==> src/rtl/wb_arbiter.sv <==
// Write-back arbiter: merges the int pipeline and a buffered FPU onto the register-file write port.
// Optional WB_PENDING_MASK_EN adds pend_f, a per-float-register "result still buffered" mask.
module wb_arbiter #(
    parameter int DEPTH    = 4,
    parameter int PTR_W    = 2,
    parameter int MAX_WAIT = 8
) (
    input  logic             clk,
    input  logic             reset,
    input  logic             int_valid,
    input  logic [4:0]       int_rd,
    input  logic [31:0]      int_data,
    input  logic             int_float,
    input  logic             fpu_valid,
    output logic             fpu_ready,
    input  logic [4:0]       fpu_rd,
    input  logic [31:0]      fpu_data,
    output logic             stall_int,
    output logic [4:0]       writeReg,
    output logic [31:0]      writeData,
    output logic             regWrite,
    output logic             float,
    output logic [PTR_W:0]   fifo_count
`ifdef WB_PENDING_MASK_EN
    ,
    output logic [31:0]      pend_f
`endif
);

    localparam int WAIT_W = (MAX_WAIT > 1) ? $clog2(MAX_WAIT) : 1;

    logic [PTR_W:0]   count_q, count_d;
    logic [PTR_W-1:0] wr_ptr_q, wr_ptr_d;
    logic [PTR_W-1:0] rd_ptr_q, rd_ptr_d;
    logic [4:0]       rd_mem_q   [DEPTH];
    logic [31:0]      data_mem_q [DEPTH];
    logic [WAIT_W-1:0] wait_q, wait_d;
    logic             stall_q, stall_d;
    logic             we_q, we_d;
    logic [4:0]       wreg_q, wreg_d;
    logic [31:0]      wdata_q, wdata_d;
    logic             fl_q, fl_d;

    logic empty, full, push, store, int_go, pop;
    logic [4:0] head_rd;

    assign empty   = (count_q == '0);
    assign full    = (count_q == (PTR_W+1)'(DEPTH));
    assign head_rd = rd_mem_q[rd_ptr_q];

    // Ready comes from the registered count: a same-cycle pop never frees a slot.
    assign fpu_ready = !reset && !full;
    assign push      = fpu_valid && fpu_ready;
    assign store     = push && (fpu_rd != 5'd0);
    assign int_go    = int_valid && !stall_q && (int_rd != 5'd0);
    assign pop       = !int_go && !empty;

    always_comb begin
        count_d  = count_q;
        wr_ptr_d = wr_ptr_q;
        rd_ptr_d = rd_ptr_q;
        if (store) begin
            wr_ptr_d = wr_ptr_q + 1'b1;
        end
        if (pop) begin
            rd_ptr_d = rd_ptr_q + 1'b1;
        end
        if (store && !pop) begin
            count_d = count_q + 1'b1;
        end else if (pop && !store) begin
            count_d = count_q - 1'b1;
        end
    end

    always_comb begin
        wait_d  = '0;
        stall_d = 1'b0;
        if (!empty && !pop) begin
            if (wait_q == WAIT_W'(MAX_WAIT - 1)) begin
                stall_d = 1'b1;
            end else begin
                wait_d = wait_q + 1'b1;
            end
        end
    end

    always_comb begin
        we_d    = 1'b0;
        wreg_d  = wreg_q;
        wdata_d = wdata_q;
        fl_d    = fl_q;
        if (int_go) begin
            we_d    = 1'b1;
            wreg_d  = int_rd;
            wdata_d = int_data;
            fl_d    = int_float;
        end else if (pop) begin
            we_d    = 1'b1;
            wreg_d  = head_rd;
            wdata_d = data_mem_q[rd_ptr_q];
            fl_d    = 1'b1;
        end
    end

    always_ff @(posedge clk) begin
        if (reset) begin
            count_q  <= '0;
            wr_ptr_q <= '0;
            rd_ptr_q <= '0;
            wait_q   <= '0;
            stall_q  <= 1'b0;
            we_q     <= 1'b0;
            wreg_q   <= '0;
            wdata_q  <= '0;
            fl_q     <= 1'b0;
        end else begin
            count_q  <= count_d;
            wr_ptr_q <= wr_ptr_d;
            rd_ptr_q <= rd_ptr_d;
            wait_q   <= wait_d;
            stall_q  <= stall_d;
            we_q     <= we_d;
            wreg_q   <= wreg_d;
            wdata_q  <= wdata_d;
            fl_q     <= fl_d;
        end
    end

    // Storage needs no reset; pointers and count decide what is valid.
    always_ff @(posedge clk) begin
        if (store) begin
            rd_mem_q[wr_ptr_q]   <= fpu_rd;
            data_mem_q[wr_ptr_q] <= fpu_data;
        end
    end

    assign stall_int  = stall_q;
    assign regWrite   = we_q;
    assign writeReg   = wreg_q;
    assign writeData  = wdata_q;
    assign float      = fl_q;
    assign fifo_count = count_q;

`ifdef WB_PENDING_MASK_EN
    logic [PTR_W:0] pend_q [32];
    logic [PTR_W:0] pend_d [32];

    always_comb begin
        for (int r = 0; r < 32; r++) begin
            pend_d[r] = pend_q[r];
            if (r != 0) begin
                if (store && fpu_rd == 5'(r) && !(pop && head_rd == 5'(r))) begin
                    pend_d[r] = pend_q[r] + 1'b1;
                end else if (pop && head_rd == 5'(r) && !(store && fpu_rd == 5'(r))) begin
                    pend_d[r] = pend_q[r] - 1'b1;
                end
            end
        end
    end

    always_ff @(posedge clk) begin
        for (int r = 0; r < 32; r++) begin
            if (reset) begin
                pend_q[r] <= '0;
            end else begin
                pend_q[r] <= pend_d[r];
            end
        end
    end

    always_comb begin
        pend_f = '0;
        for (int r = 1; r < 32; r++) begin
            pend_f[r] = (pend_q[r] != '0);
        end
    end
`endif

endmodule

==> config.mk <==
export PLATFORM = ihp-sg13g2
export DESIGN_NAME = wb_arbiter
export DESIGN_NICKNAME = d
export VERILOG_FILES = /design/src/rtl/wb_arbiter.sv
export SDC_FILE = /design/constraint.sdc
export NUM_CORES = 1
export LEC_CHECK = 0
export BUFFER_PORTS_ARGS = -buffer_cell sg13g2_buf_2
export CAP_MARGIN = 0
export CORE_MARGIN = 20
export CORE_UTILIZATION = 45
export DETAILED_ROUTE_END_ITERATION = 12
export PLACE_DENSITY = 0.66
export SYNTH_ARGS = -nofsm -noshare
export SYNTH_HDL_FRONTEND = slang
export SYNTH_SLANG_ARGS = --single-unit
==> constraint.sdc <==
create_clock -name clk -period 4.3 [get_ports clk]
set_clock_uncertainty 0.2 [all_clocks]
set_input_delay 0 -clock clk [delete_from_list [all_inputs] [get_ports clk]]
set_output_delay 0 -clock clk [all_outputs]
set_load 0.05 [all_outputs]
After elaboration in Yosys (flattened, before gate mapping)

Memories as Yosys holds them, arrays and structs flattened. A register that Yosys moved wholly into a read port is not among the register bits.
Cells that the tools add are included.

$add $sub $neg: 5
Equality and inequality tests: 2
Multiplexer cells: 17
Bitwise operators: 1
Reductions and logical operators: 23

Operators by type and width:

| cell                                              | number |
|---|---|
| 2-to-1 mux 32 bit                                 | 2 |
| 2-to-1 mux 5 bit                                  | 2 |
| nonzero test 5 bit                                | 2 |
| logical AND 1 bit                                 | 9 |
| 2-to-1 mux 2 bit                                  | 4 |
| logical NOT 1 bit                                 | 7 |
| 2-to-1 mux 1 bit                                  | 7 |
| adder 3 x 1 -> 3 bit (second input constant)      | 2 |
| equality test 3 bit (second input constant)       | 2 |
| 2-to-1 mux 3 bit                                  | 2 |
| adder 2 x 1 -> 2 bit (second input constant)      | 2 |
| nonzero test 2 bit                                | 2 |
| logical NOT 3 bit                                 | 1 |
| OR reduction 3 bit                                | 1 |
| subtractor 3 x 1 -> 3 bit (second input constant) | 1 |
| OR reduction 2 bit                                | 1 |
| inverter 1 bit                                    | 1 |

Register bits: 50
RAM bits: 148
Input bits: 79
Output and inout bits: 44
Word-level logic and storage cells: 59
Memories: 2

Memories:

| name       | depth | bits a word | read ports | clocked after memory_dff | write ports | line | text |
|---|---|---|---|---|---|---|---|
| data_mem_q | 4     | 32          | 1          | 1                        | 1           | 36   | `logic [31:0] data_mem_q [DEPTH];` |
| rd_mem_q   | 4     | 5           | 1          | 1                        | 1           | 35   | `logic [4:0] rd_mem_q [DEPTH];` |

Depth between registers and ports, before layout

Gate-level depths: netlist (run 1).

Depth in word-level cells: 9
Depth in mapped cells: 10
Mapped depth without buffers: 5

Least setup slack after synthesis (run 1)

OpenSTA, ideal clock, no wires.

Path type: register -> register
From: register count_q[1] (netlist: fifo_count[1])
To: memory data_mem_q[1][12]
Setup time: 118 ps
Arrival: 1269 ps
Required time: 3982 ps
Path slack: 2713 ps
Stages on the path, launching flop included: 10
Buffers on the path: 4
Period minus slack after synthesis: 1587 ps
Cells stage by stage: dfrbpq_1 -> inv_1 -> a221oi_1 -> buf_4 -> nand2_2 -> or2_1 -> buf_4 -> buf_16 -> buf_16 -> mux2_1

Longest elaborated chain between the ends: 7

RTL lines:

| what                                   | line | text |
|---|---|---|
| from (decl)                            | 32   | `logic [PTR_W:0] count_q, count_d;` |
| from (signal assigned)                 | 117  | `count_q <= count_d;` |
| equality test 3 bit                    | 48   | `assign full = (count_q == (PTR_W+1)'(DEPTH));` |
| logical NOT 1 bit                      | 52   | `assign fpu_ready = !reset && !full;` |
| logical AND 1 bit                      | 52   |  |
| logical AND 1 bit                      | 53   | `assign push = fpu_valid && fpu_ready;` |
| logical AND 1 bit                      | 54   | `assign store = push && (fpu_rd != 5'd0);` |
| 2-to-1 mux 1 bit                       | 131  | `if (store) begin` |
| 2-to-1 mux 1 bit (implied by the code) | 133  | `data_mem_q[wr_ptr_q] <= fpu_data;` |
| to (decl)                              | 36   |  |

Every way passes these cells.

==> impl_metrics.csv, run 1 <==
group,metric,value,unit
floorplan,n_tap_cell,0,
grt,metal3_usage,12.5,%
power_and_ir_drop,power_leakage,1040,nW
sta,timing.fmax,412,MHz
setup_path,critical_path_arrival,2.48,ns
sta,worstMarginPinSlew,0.681,ns
power_and_ir_drop,p_clk_share,31.7,%
drt,wl,32100,um
sta,max_slew_margin,72.8,%
synth,synth-seq-cells,200,
setup_path,slowest_delay,0.45,ns
layout,diodes,0,
layout,layout_common_cells,"dfrbpq_1 (200), tiehi (200), mux2_1 (148)",
floorplan,core,36200,um^2
drt,vias,6263,
run_status,violations,"fanout limit",
setup_path,critPathKind,"flip-flop to flip-flop",
placement,dp.cells,975,
setup_path,crit_family,"buffers and inverters",
floorplan,num_rows,50,
setup_path,slowest_stage,"buf_1",
floorplan,ioPinCount,123,
power_and_ir_drop,ir_worst_vdd,3090,uV
setup_path,worstPathRequired,4.35,ns
grt,grt_first_pass_wirelength,49100,um
grt,grt-busiest-layer,"Metal2",
synth,syn_area,16600,um^2
power_and_ir_drop,p_comb_share,11.2,%
sta,slew_viol_final,0,
sta,rsz0062_at_grt,"false",
layout,final_net_count,1240,
setup_path,crit_chain,"buf_1 > buf_1 > mux4_1 > nor2b_1 > a21oi_1 > a21oi_1 > dlygate4sd3_1",
clock_network,clock-root-buffer,"buf_8",
clock_network,cts_tree,"built",
power_and_ir_drop,power_density,235,nW/um^2
power_and_ir_drop,p_sw_share,16.9,%
setup_path,r2r-end,"writeReg[0]",
clock_network,numCtsBuffers,49,
worst_hold_path,min_path_type,"primary input to flip-flop",
layout,stdcell_count,1167,
synth,syn_avg_cell_area,25.7,um^2
placement,gp_congestion,0.520,
setup_path,setup.worst_path.end,"writeReg[0]",
synth,yosys.area.top_type,"dfrbpq_1",
synth,syn_inst,645,
grt,grt_usage,7.91,%
drt,viasPerCell,5.37,
layout,seqCellArea,9800,um^2
floorplan,dieWidth,232,um
layout,layout-drive-gt1-share,14.8,%
grt,grt_pass1_vias,6927,
drt,drc,0,
sta,period_needed,2.43,ns
sta,hold_viol,0,
drt,drt_iter0_markers,251,
flow_run,cap_violations,0,
drt,wl_per_cell,27.5,um
power_and_ir_drop,internal-power,4.40,mW
sta,post-route-period-util,56.4,%
layout,area_growth,36.3,%
clock_network,cts_buffer_depth,3,
grt,grt_overflow_total,0,
placement,hpwl,22700,um
run_status,status,"finished, violations left",
floorplan,start_util,45.7,%
sta,fin_tns_setup,0,ns
floorplan,die-area,53700,um^2
layout,nFillCells,1695,
clock_network,cts_setup_buffers,0,
synth,synth_ff_type,"dfrbpq_1",
synth,synth_warnings,1,
drt,dr.pass1.iters,4,
clock_network,path_clk_slew,0.03,ns
grt,grt.metal2_usage,20.0,%
drt,drtAntennaViolNets,0,
synth,synth_area_leaders,"dfrbpq_1 (59%), mux2_1 (16%), mux4_1 (8.5%)",
layout,multi_input_area,5980,um^2
sta,setup_viol,0,
grt,antenna_found_initial,0,
setup_path,crit_path_end_kind,"flip-flop",
grt,grt_max_degree,17,
clock_network,htree_levels,5,
setup_path,path_buf_inv,3,
placement,port_buffers,122,
sta,drv_fanout,1,
setup_path,r2r_setup_slack,1.87,ns
clock_network,clkLatencyLatePin,0.37,ns
power_and_ir_drop,switchingPower,0.895,mW
grt,use_metal4,0,%
synth,seq_area_frac_synth,59.2,%
clock_network,cts.sinks,200,
synth,synth_top_cell_area_share,59.2,%
setup_path,worstPathMaxFanout,8,
synth,synth_cell_types,29,
setup_path,rr_worst_depth,7,
floorplan,die_h,232,um
setup_path,start_kind,"flip-flop",
setup_path,cp.depth,7,
power_and_ir_drop,sequentialPowerShare,57.1,%
-- power groups by stage --
| stage | Combinational (mW) | Clock, mW | Sequential [mW] |
|---|---|---|---|
| after global placement | 0.504 | 0 | 3.05 |
| final | 0.593 | 1.68 | 3.02 |
| after global routing | 0.640 | 1.77 | 3.05 |
| after detailed placement | 0.509 | 0 | 3.05 |
| after CTS | 0.591 | 1.69 | 3.03 |
| after floorplan | 0.361 | 0 | 3.06 |
-- final cells by class --
cell class                      count  share of cell area [%]
Clock buffer                       49                    6.67
Multi-Input combinational cell    386                    26.5
Clock inverter                      8                   0.193
Inverter                            6                   0.145
Tie cell                          200                    6.43
Timing Repair Buffer              318                    16.6
Sequential cell                   200                    43.4
-- metrics by stage --
step / setup WS [ns] / instance area, um^2 / utilization, % / hold slack, ns / power [mW]
2_1_floorplan: 2.71 / 18000 / - / -0.0808 / 3.42
3_3_place_gp: 2.20 / 18800 / 52.0 / -0.00972 / 3.55
3_5_place_dp: 2.14 / 18800 / 52.0 / -0.00359 / 3.56
4_1_cts: 1.86 / 22600 / 62.3 / 0.000740 / 5.31
5_1_grt: 1.74 / 22600 / 62.3 / 0.000353 / 5.46
6_report: 1.87 / 22600 / 62.3 / 0.0177 / 5.29
-- sequential cells by signal, indices dropped and copies added (netlist names), named ones only --
register,cells
writeReg,5
writeData,32
wait_q,3
rd_mem_q,20
data_mem_q,128
regWrite,1
stall_int,1
float,1
rd_ptr_q,2
wr_ptr_q,2
fifo_count,3
-- routing by layer --
layer   part of all wire (%)  vias up  wire length (um)
Metal1                     -     3391                 -
Metal2                    56     2824             17800
Metal3                    43       48             13900
Metal4                   1.2        0               386
Metal5                     0        -                 0
-- Yosys cell counts, types with 2 or more instances --
library cell	count
dfrbpq_1	200
mux2_1	148
a21oi_1	75
o21ai_1	39
mux4_1	37
nor2b_1	35
buf_1	21
buf_8	10
buf_2	9
buf_4	9
nor2_1	9
nand2_1	7
inv_1	6
nor4_1	6
nand3_1	5
nand3b_1	4
xnor2_1	4
a221oi_1	3
buf_16	3
nand2b_1	3
a21o_1	2
a22oi_1	2
xor2_1	2
-- worst min path at each step --
| stage | startpoint | end | slack (ns) | cells after the start |
|---|---|---|---|---|
| global route | fpu_data[24] | data_mem_q[0][24] | 0.0004 | 3 |
| detailed placement | reset | float | -0.004 | 2 |
| CTS | fpu_data[5] | data_mem_q[0][5] | 0.0007 | 3 |
| finish | fpu_data[3] | data_mem_q[2][3] | 0.02 | 3 |
| global placement | reset | float | -0.01 | 2 |
| floorplan | reset | regWrite | -0.08 | 2 |
-- timing repair --
| item | CTS | global route |
|---|---|---|
| endpoints found under the hold margin | 193 | 0 |
| resized for setup | 0 | 0 |
| hold buffers | 135 | 0 |
-- tightest hold or removal path: cells and delay by family --
kind     cells  cell delay, ns
buf+inv      2            0.44
mux          1            0.09
-- cells by family after synthesis --
group / after synthesis / synth area share [%]
buf+inv: 58 / 4.65
simple gates: 74 / 4.09
compound gates: 121 / 6.79
xor+xnor: 6 / 0.526
other cells: 1 / 0.0438
mux: 185 / 24.7
flops: 200 / 59.2
No activity file was read; power rests on OpenSTA's default activity.
==> inputs of run 2 (changes only) <==
Settings changed: PLACE_DENSITY 0.66 to 0.69.
Clock period 4.3 ns to 2 ns, I/O delays scaled along.
==> impl_metrics.csv, run 2 (synthesis results as in run 1) <==
group,metric,value,unit
run_status,status,"finished, violations left",
run_status,violations,"fanout limit",
grt,grt_pass1_vias,6943,
sta,setup_ws,0.112,ns
layout,layout-drive-gt1-share,16.9,%
worst_hold_path,holdPathStages,4,
sta,timing.fmax,530,MHz
drt,drtAntennaViolNets,0,
sta,max_slew_margin,80.1,%
drt,wl_per_cell,26.9,um
sta,drv_fanout,1,
power_and_ir_drop,power_leakage,1040,nW
worst_hold_path,hp-start,"int_data[2]",
drt,drc,0,
sta,post-route-period-util,94.4,%
layout,post-route-util,62.5,%
clock_network,clock-root-buffer,"buf_8",
drt,viasPerCell,5.33,
flow_run,cap_violations,0,
drt,vias,6248,
clock_network,cts.sinks,200,
worst_hold_path,min_path_type,"primary input to flip-flop",
drt,metal2Wirelength,17700,um
floorplan,die_h,232,um
power_and_ir_drop,ir_worst_vdd,10500,uV
drt,drt_iter0_markers,238,
sta,rsz0062_at_grt,"false",
power_and_ir_drop,power_density,504,nW/um^2
drt,routed-wl-metal3,13600,um
setup_path,crit_path_end_kind,"flip-flop",
placement,dp.cells,989,
clock_network,cts_tree,"built",
placement,post_dp_cell_area,19000,um^2
layout,layout_common_cells,"dfrbpq_1 (200), tiehi (200), mux2_1 (148)",
clock_network,htree_levels,5,
layout,seqCellArea,9800,um^2
layout,stdcell_count,1172,
floorplan,dieWidth,232,um
placement,hpwl,23000,um
drt,wl_metal4,200,um
placement,post-place-ws,0.159,ns
grt,grt_overflow_total,0,
power_and_ir_drop,power,11.4,mW
sta,setup_viol,0,
sta,fin_tns_setup,0,ns
setup_path,critPathKind,"flip-flop to flip-flop",
setup_path,rr_worst_depth,6,
clock_network,numCtsBuffers,49,
drt,wl,31600,um
placement,port_buffers,122,
setup_path,worstPathRequired,2.05,ns
sta,hold_viol,0,
clock_network,clkLatencyLatePin,0.37,ns
layout,largest_reg_flops,128,
setup_path,r2r-end,"writeReg[1]",
drt,dr.pass1.iters,4,
layout,diodes,0,
layout,nFillCells,1700,
grt,grt_max_degree,17,
grt,antenna_found_initial,0,
setup_path,r2r-start,"fifo_count[0]",
placement,gp_congestion,0.521,
floorplan,start_util,45.7,%
setup_path,worstPathMaxFanout,7,
sta,worstMarginPinSlew,0.499,ns
sta,slew_viol_final,0,
floorplan,core,36200,um^2
setup_path,r2r_setup_slack,0.11,ns
setup_path,critical_path_arrival,1.94,ns
clock_network,cts_buffer_depth,3,
floorplan,die-area,53700,um^2
grt,grt_usage,7.85,%
floorplan,n_tap_cell,0,
layout,top_register,"data_mem_q",
setup_path,start_kind,"flip-flop",
layout,final_net_count,1245,
sta,finalHoldWorstSlack,0.0121,ns
clock_network,post_cts_resized,0,
layout,area_growth,36.7,%
layout,design_area,22600,um^2
sta,period_needed,1.89,ns
worst_hold_path,holdPathEnd,"writeData[2]",
clock_network,path_clk_slew,0.03,ns
layout,multi_input_area,5980,um^2
grt,grt_first_pass_wirelength,49000,um
floorplan,ioPinCount,123,
floorplan,num_rows,50,
run 2: worst max-delay path by stage:
stage	startpoint	endpoint	slack, ns	depth (start not counted)
4_1_cts	flip-flop	writeData[4]	0.11	6
2_1_floorplan	fifo_count[1]	data_mem_q[1][12]	0.41	9
5_1_grt	fifo_count[0]	writeReg[1]	0.02	6
3_5_place_dp	fifo_count[2]	data_mem_q[0][25]	0.16	5
3_3_place_gp	fifo_count[2]	data_mem_q[0][23]	0.20	5
6_report	fifo_count[0]	writeReg[1]	0.11	6
run 2: repair_timing:
action,in CTS,in global routing
endpoints found under the setup margin,0,9
hold buffers,124,0
hold endpoints to repair,200,0
setup buffers,0,2
run 2: cell type report:
cell class,count,share of cell area [%]
clock buffers,49,6.64
tie cells,200,6.41
multi-input cells,386,26.4
clock inverters,8,0.192
repair buffers,323,16.9
flip-flops and latches,200,43.3
inverters,6,0.144
run 2: per-layer routing:
layer | GRT usage [%] | part of all wire [%] | up-vias
Metal1 | - | - | 3394
Metal3 | 12.3 | 43 | 50
Metal5 | 0 | 0 | -
Metal4 | 0 | 0.63 | 0
Metal2 | 19.9 | 56 | 2804
run 2: power breakdown:
part / switching, mW / total, mW / internal, mW
clock: 1.23 / 3.62 / 2.39
combinational: 0.489 / 1.28 / 0.792
sequential: 0.229 / 6.51 / 6.28
total: 1.95 / 11.4 / 9.46
run 2: worst max-delay path: stages, from the launching register on:
cell and delay, ns:
dfrbpq_1 0.23, nor3_1 0.42, buf_4 0.26, mux2_1 0.17
a22oi_1 0.07, dlygate4sd3_1 0.38, nor2_1 0.03
==> inputs of run 3 (changes only) <==
Settings changed: PLACE_DENSITY 0.69 to default, PLACE_DENSITY_LB_ADDON from default to 0.05.
==> impl_metrics.csv, run 3 (synthesis results as in run 1) <==
group,metric,value,unit
run_status,status,"finished, violations left",
run_status,violations,"fanout limit",
grt,grt_max_degree,17,
power_and_ir_drop,ir_worst_vdd,4890,uV
layout,top_register,"data_mem_q",
setup_path,critPathKind,"primary input to flip-flop",
setup_path,slowest_delay,0.40,ns
clock_network,numCtsBuffers,49,
layout,layout-drive-gt1-share,16.7,%
placement,port_buffers,122,
clock_network,cts_tree,"built",
power_and_ir_drop,power_leakage,1040,nW
clock_network,cts_setup_buffers,0,
layout,final_net_count,1250,
grt,grt_pass1_vias,6997,
floorplan,start_util,45.7,%
setup_path,cpMostUsedCell,"dlygate4sd3_1",
placement,gp_congestion,0.540,
drt,viasPerCell,5.41,
floorplan,n_tap_cell,0,
setup_path,worstPathRequired,2.05,ns
power_and_ir_drop,power_density,502,nW/um^2
setup_path,worstPathMaxFanout,8,
drt,wl_per_cell,27.7,um
clock_network,clkLatencyLatePin,0.38,ns
sta,slew_viol_final,0,
layout,layout_common_cells,"dfrbpq_1 (200), tiehi (200), mux2_1 (148)",
sta,max_slew_margin,80.5,%
flow_run,cap_violations,0,
sta,period_needed,1.83,ns
grt,grt_first_pass_wirelength,50200,um
grt,antenna_found_initial,0,
floorplan,core,36200,um^2
drt,wl,32600,um
floorplan,ioPinCount,123,
placement,post_dp_cell_area,19000,um^2
setup_path,r2r_setup_slack,0.18,ns
drt,drtAntennaViolNets,0,
sta,fin_tns_setup,0,ns
worst_hold_path,min_path_type,"primary input to flip-flop",
drt,wl_metal4,320,um
clock_network,clock-root-buffer,"buf_8",
sta,drv_fanout,1,
grt,grt_usage,8.06,%
floorplan,die_h,232,um
floorplan,dieWidth,232,um
grt,grt_overflow_total,0,
drt,drc,0,
clock_network,path_clk_slew,0.03,ns
clock_network,htree_levels,5,
sta,hold_viol,0,
clock_network,cts.sinks,200,
clock_network,cts_buffer_depth,3,
sta,timing.fmax,546,MHz
layout,design_area,22700,um^2
setup_path,crit_chain,"dlygate4sd3_1 > buf_2 > nor4_1 > a21o_2 > buf_1 > o21ai_1 > dlygate4sd3_1 > a21oi_1",
drt,dr.pass1.iters,4,
floorplan,die-area,53700,um^2
sta,rsz0062_at_grt,"false",
setup_path,start_kind,"primary input",
setup_path,critical_path_arrival,1.88,ns
layout,largest_reg_flops,128,
layout,diodes,0,
floorplan,num_rows,50,
placement,hpwl,23600,um
drt,routed-wl-metal3,14200,um
drt,metal2Wirelength,18100,um
drt,drt_iter0_markers,256,
setup_path,crit_path_end_kind,"flip-flop",
sta,worstMarginPinSlew,0.489,ns
layout,area_growth,36.9,%
setup_path,slowest_stage,"dlygate4sd3_1",
drt,vias,6363,
sta,setup_viol,0,
sta,post-route-period-util,91.6,%
-- run 3: final timing paths --
path	from	endpoint	cells past startpoint
max	int_rd[3]	writeData[0]	8
min	reset	regWrite	3
max reg2reg	fifo_count[1]	data_mem_q[0][0]	5
min reg2reg	rd_mem_q[0][2]	rd_mem_q[0][2]	2
-- run 3: final cells by class --
type,instances,area (um^2)
sequential,200,9800
multi-input combinational,386,5990
clock buffer,49,1500
clock inverter,8,43.5
timing repair buffer,328,3840
inverter,6,32.7
tie,200,1450
fill,1706,13500
-- run 3: layer usage --
metal   part of all wire [%]  track usage (%)
Metal5                     0                0
Metal4                  0.98                0
Metal3                    43             12.6
Metal2                    56             20.5
-- run 3: critical path: cells and delay by family --
kind | cells | cell delay, ns
buffers and inverters | 4 | 1.05
AO/OA/AOI/OAI | 3 | 0.45
AND/OR/NAND/NOR | 1 | 0.38
-- run 3: repair_timing --
item | 4_1_cts | 5_1_grt
hold buffers | 132 | 0
gates resized for setup | 0 | 1
endpoints found under the setup margin | 0 | 1
hold endpoints to repair | 198 | 0
-- run 3: where the power goes --
part / total (mW) / internal (mW) / switching [mW]
clock network: 3.59 / 2.39 / 1.21
logic: 1.28 / 0.788 / 0.489
registers: 6.51 / 6.28 / 0.227
total: 11.4 / 9.45 / 1.92
-- run 3: stage by stage --
stage          power (mW)  hold WS, ns  cells  setup slack (ns)  utilization (%)
2_1_floorplan        7.34      -0.0808    844             0.413                -
3_3_place_gp         7.62      0.00404    988             0.276             52.4
3_5_place_dp         7.67      0.00703    988             0.190             52.4
4_1_cts              11.4     0.000469   1177             0.154             62.6
5_1_grt              11.8     0.000276   1177            0.0484             62.6
6_report             11.4      0.00799   1177             0.168             62.6
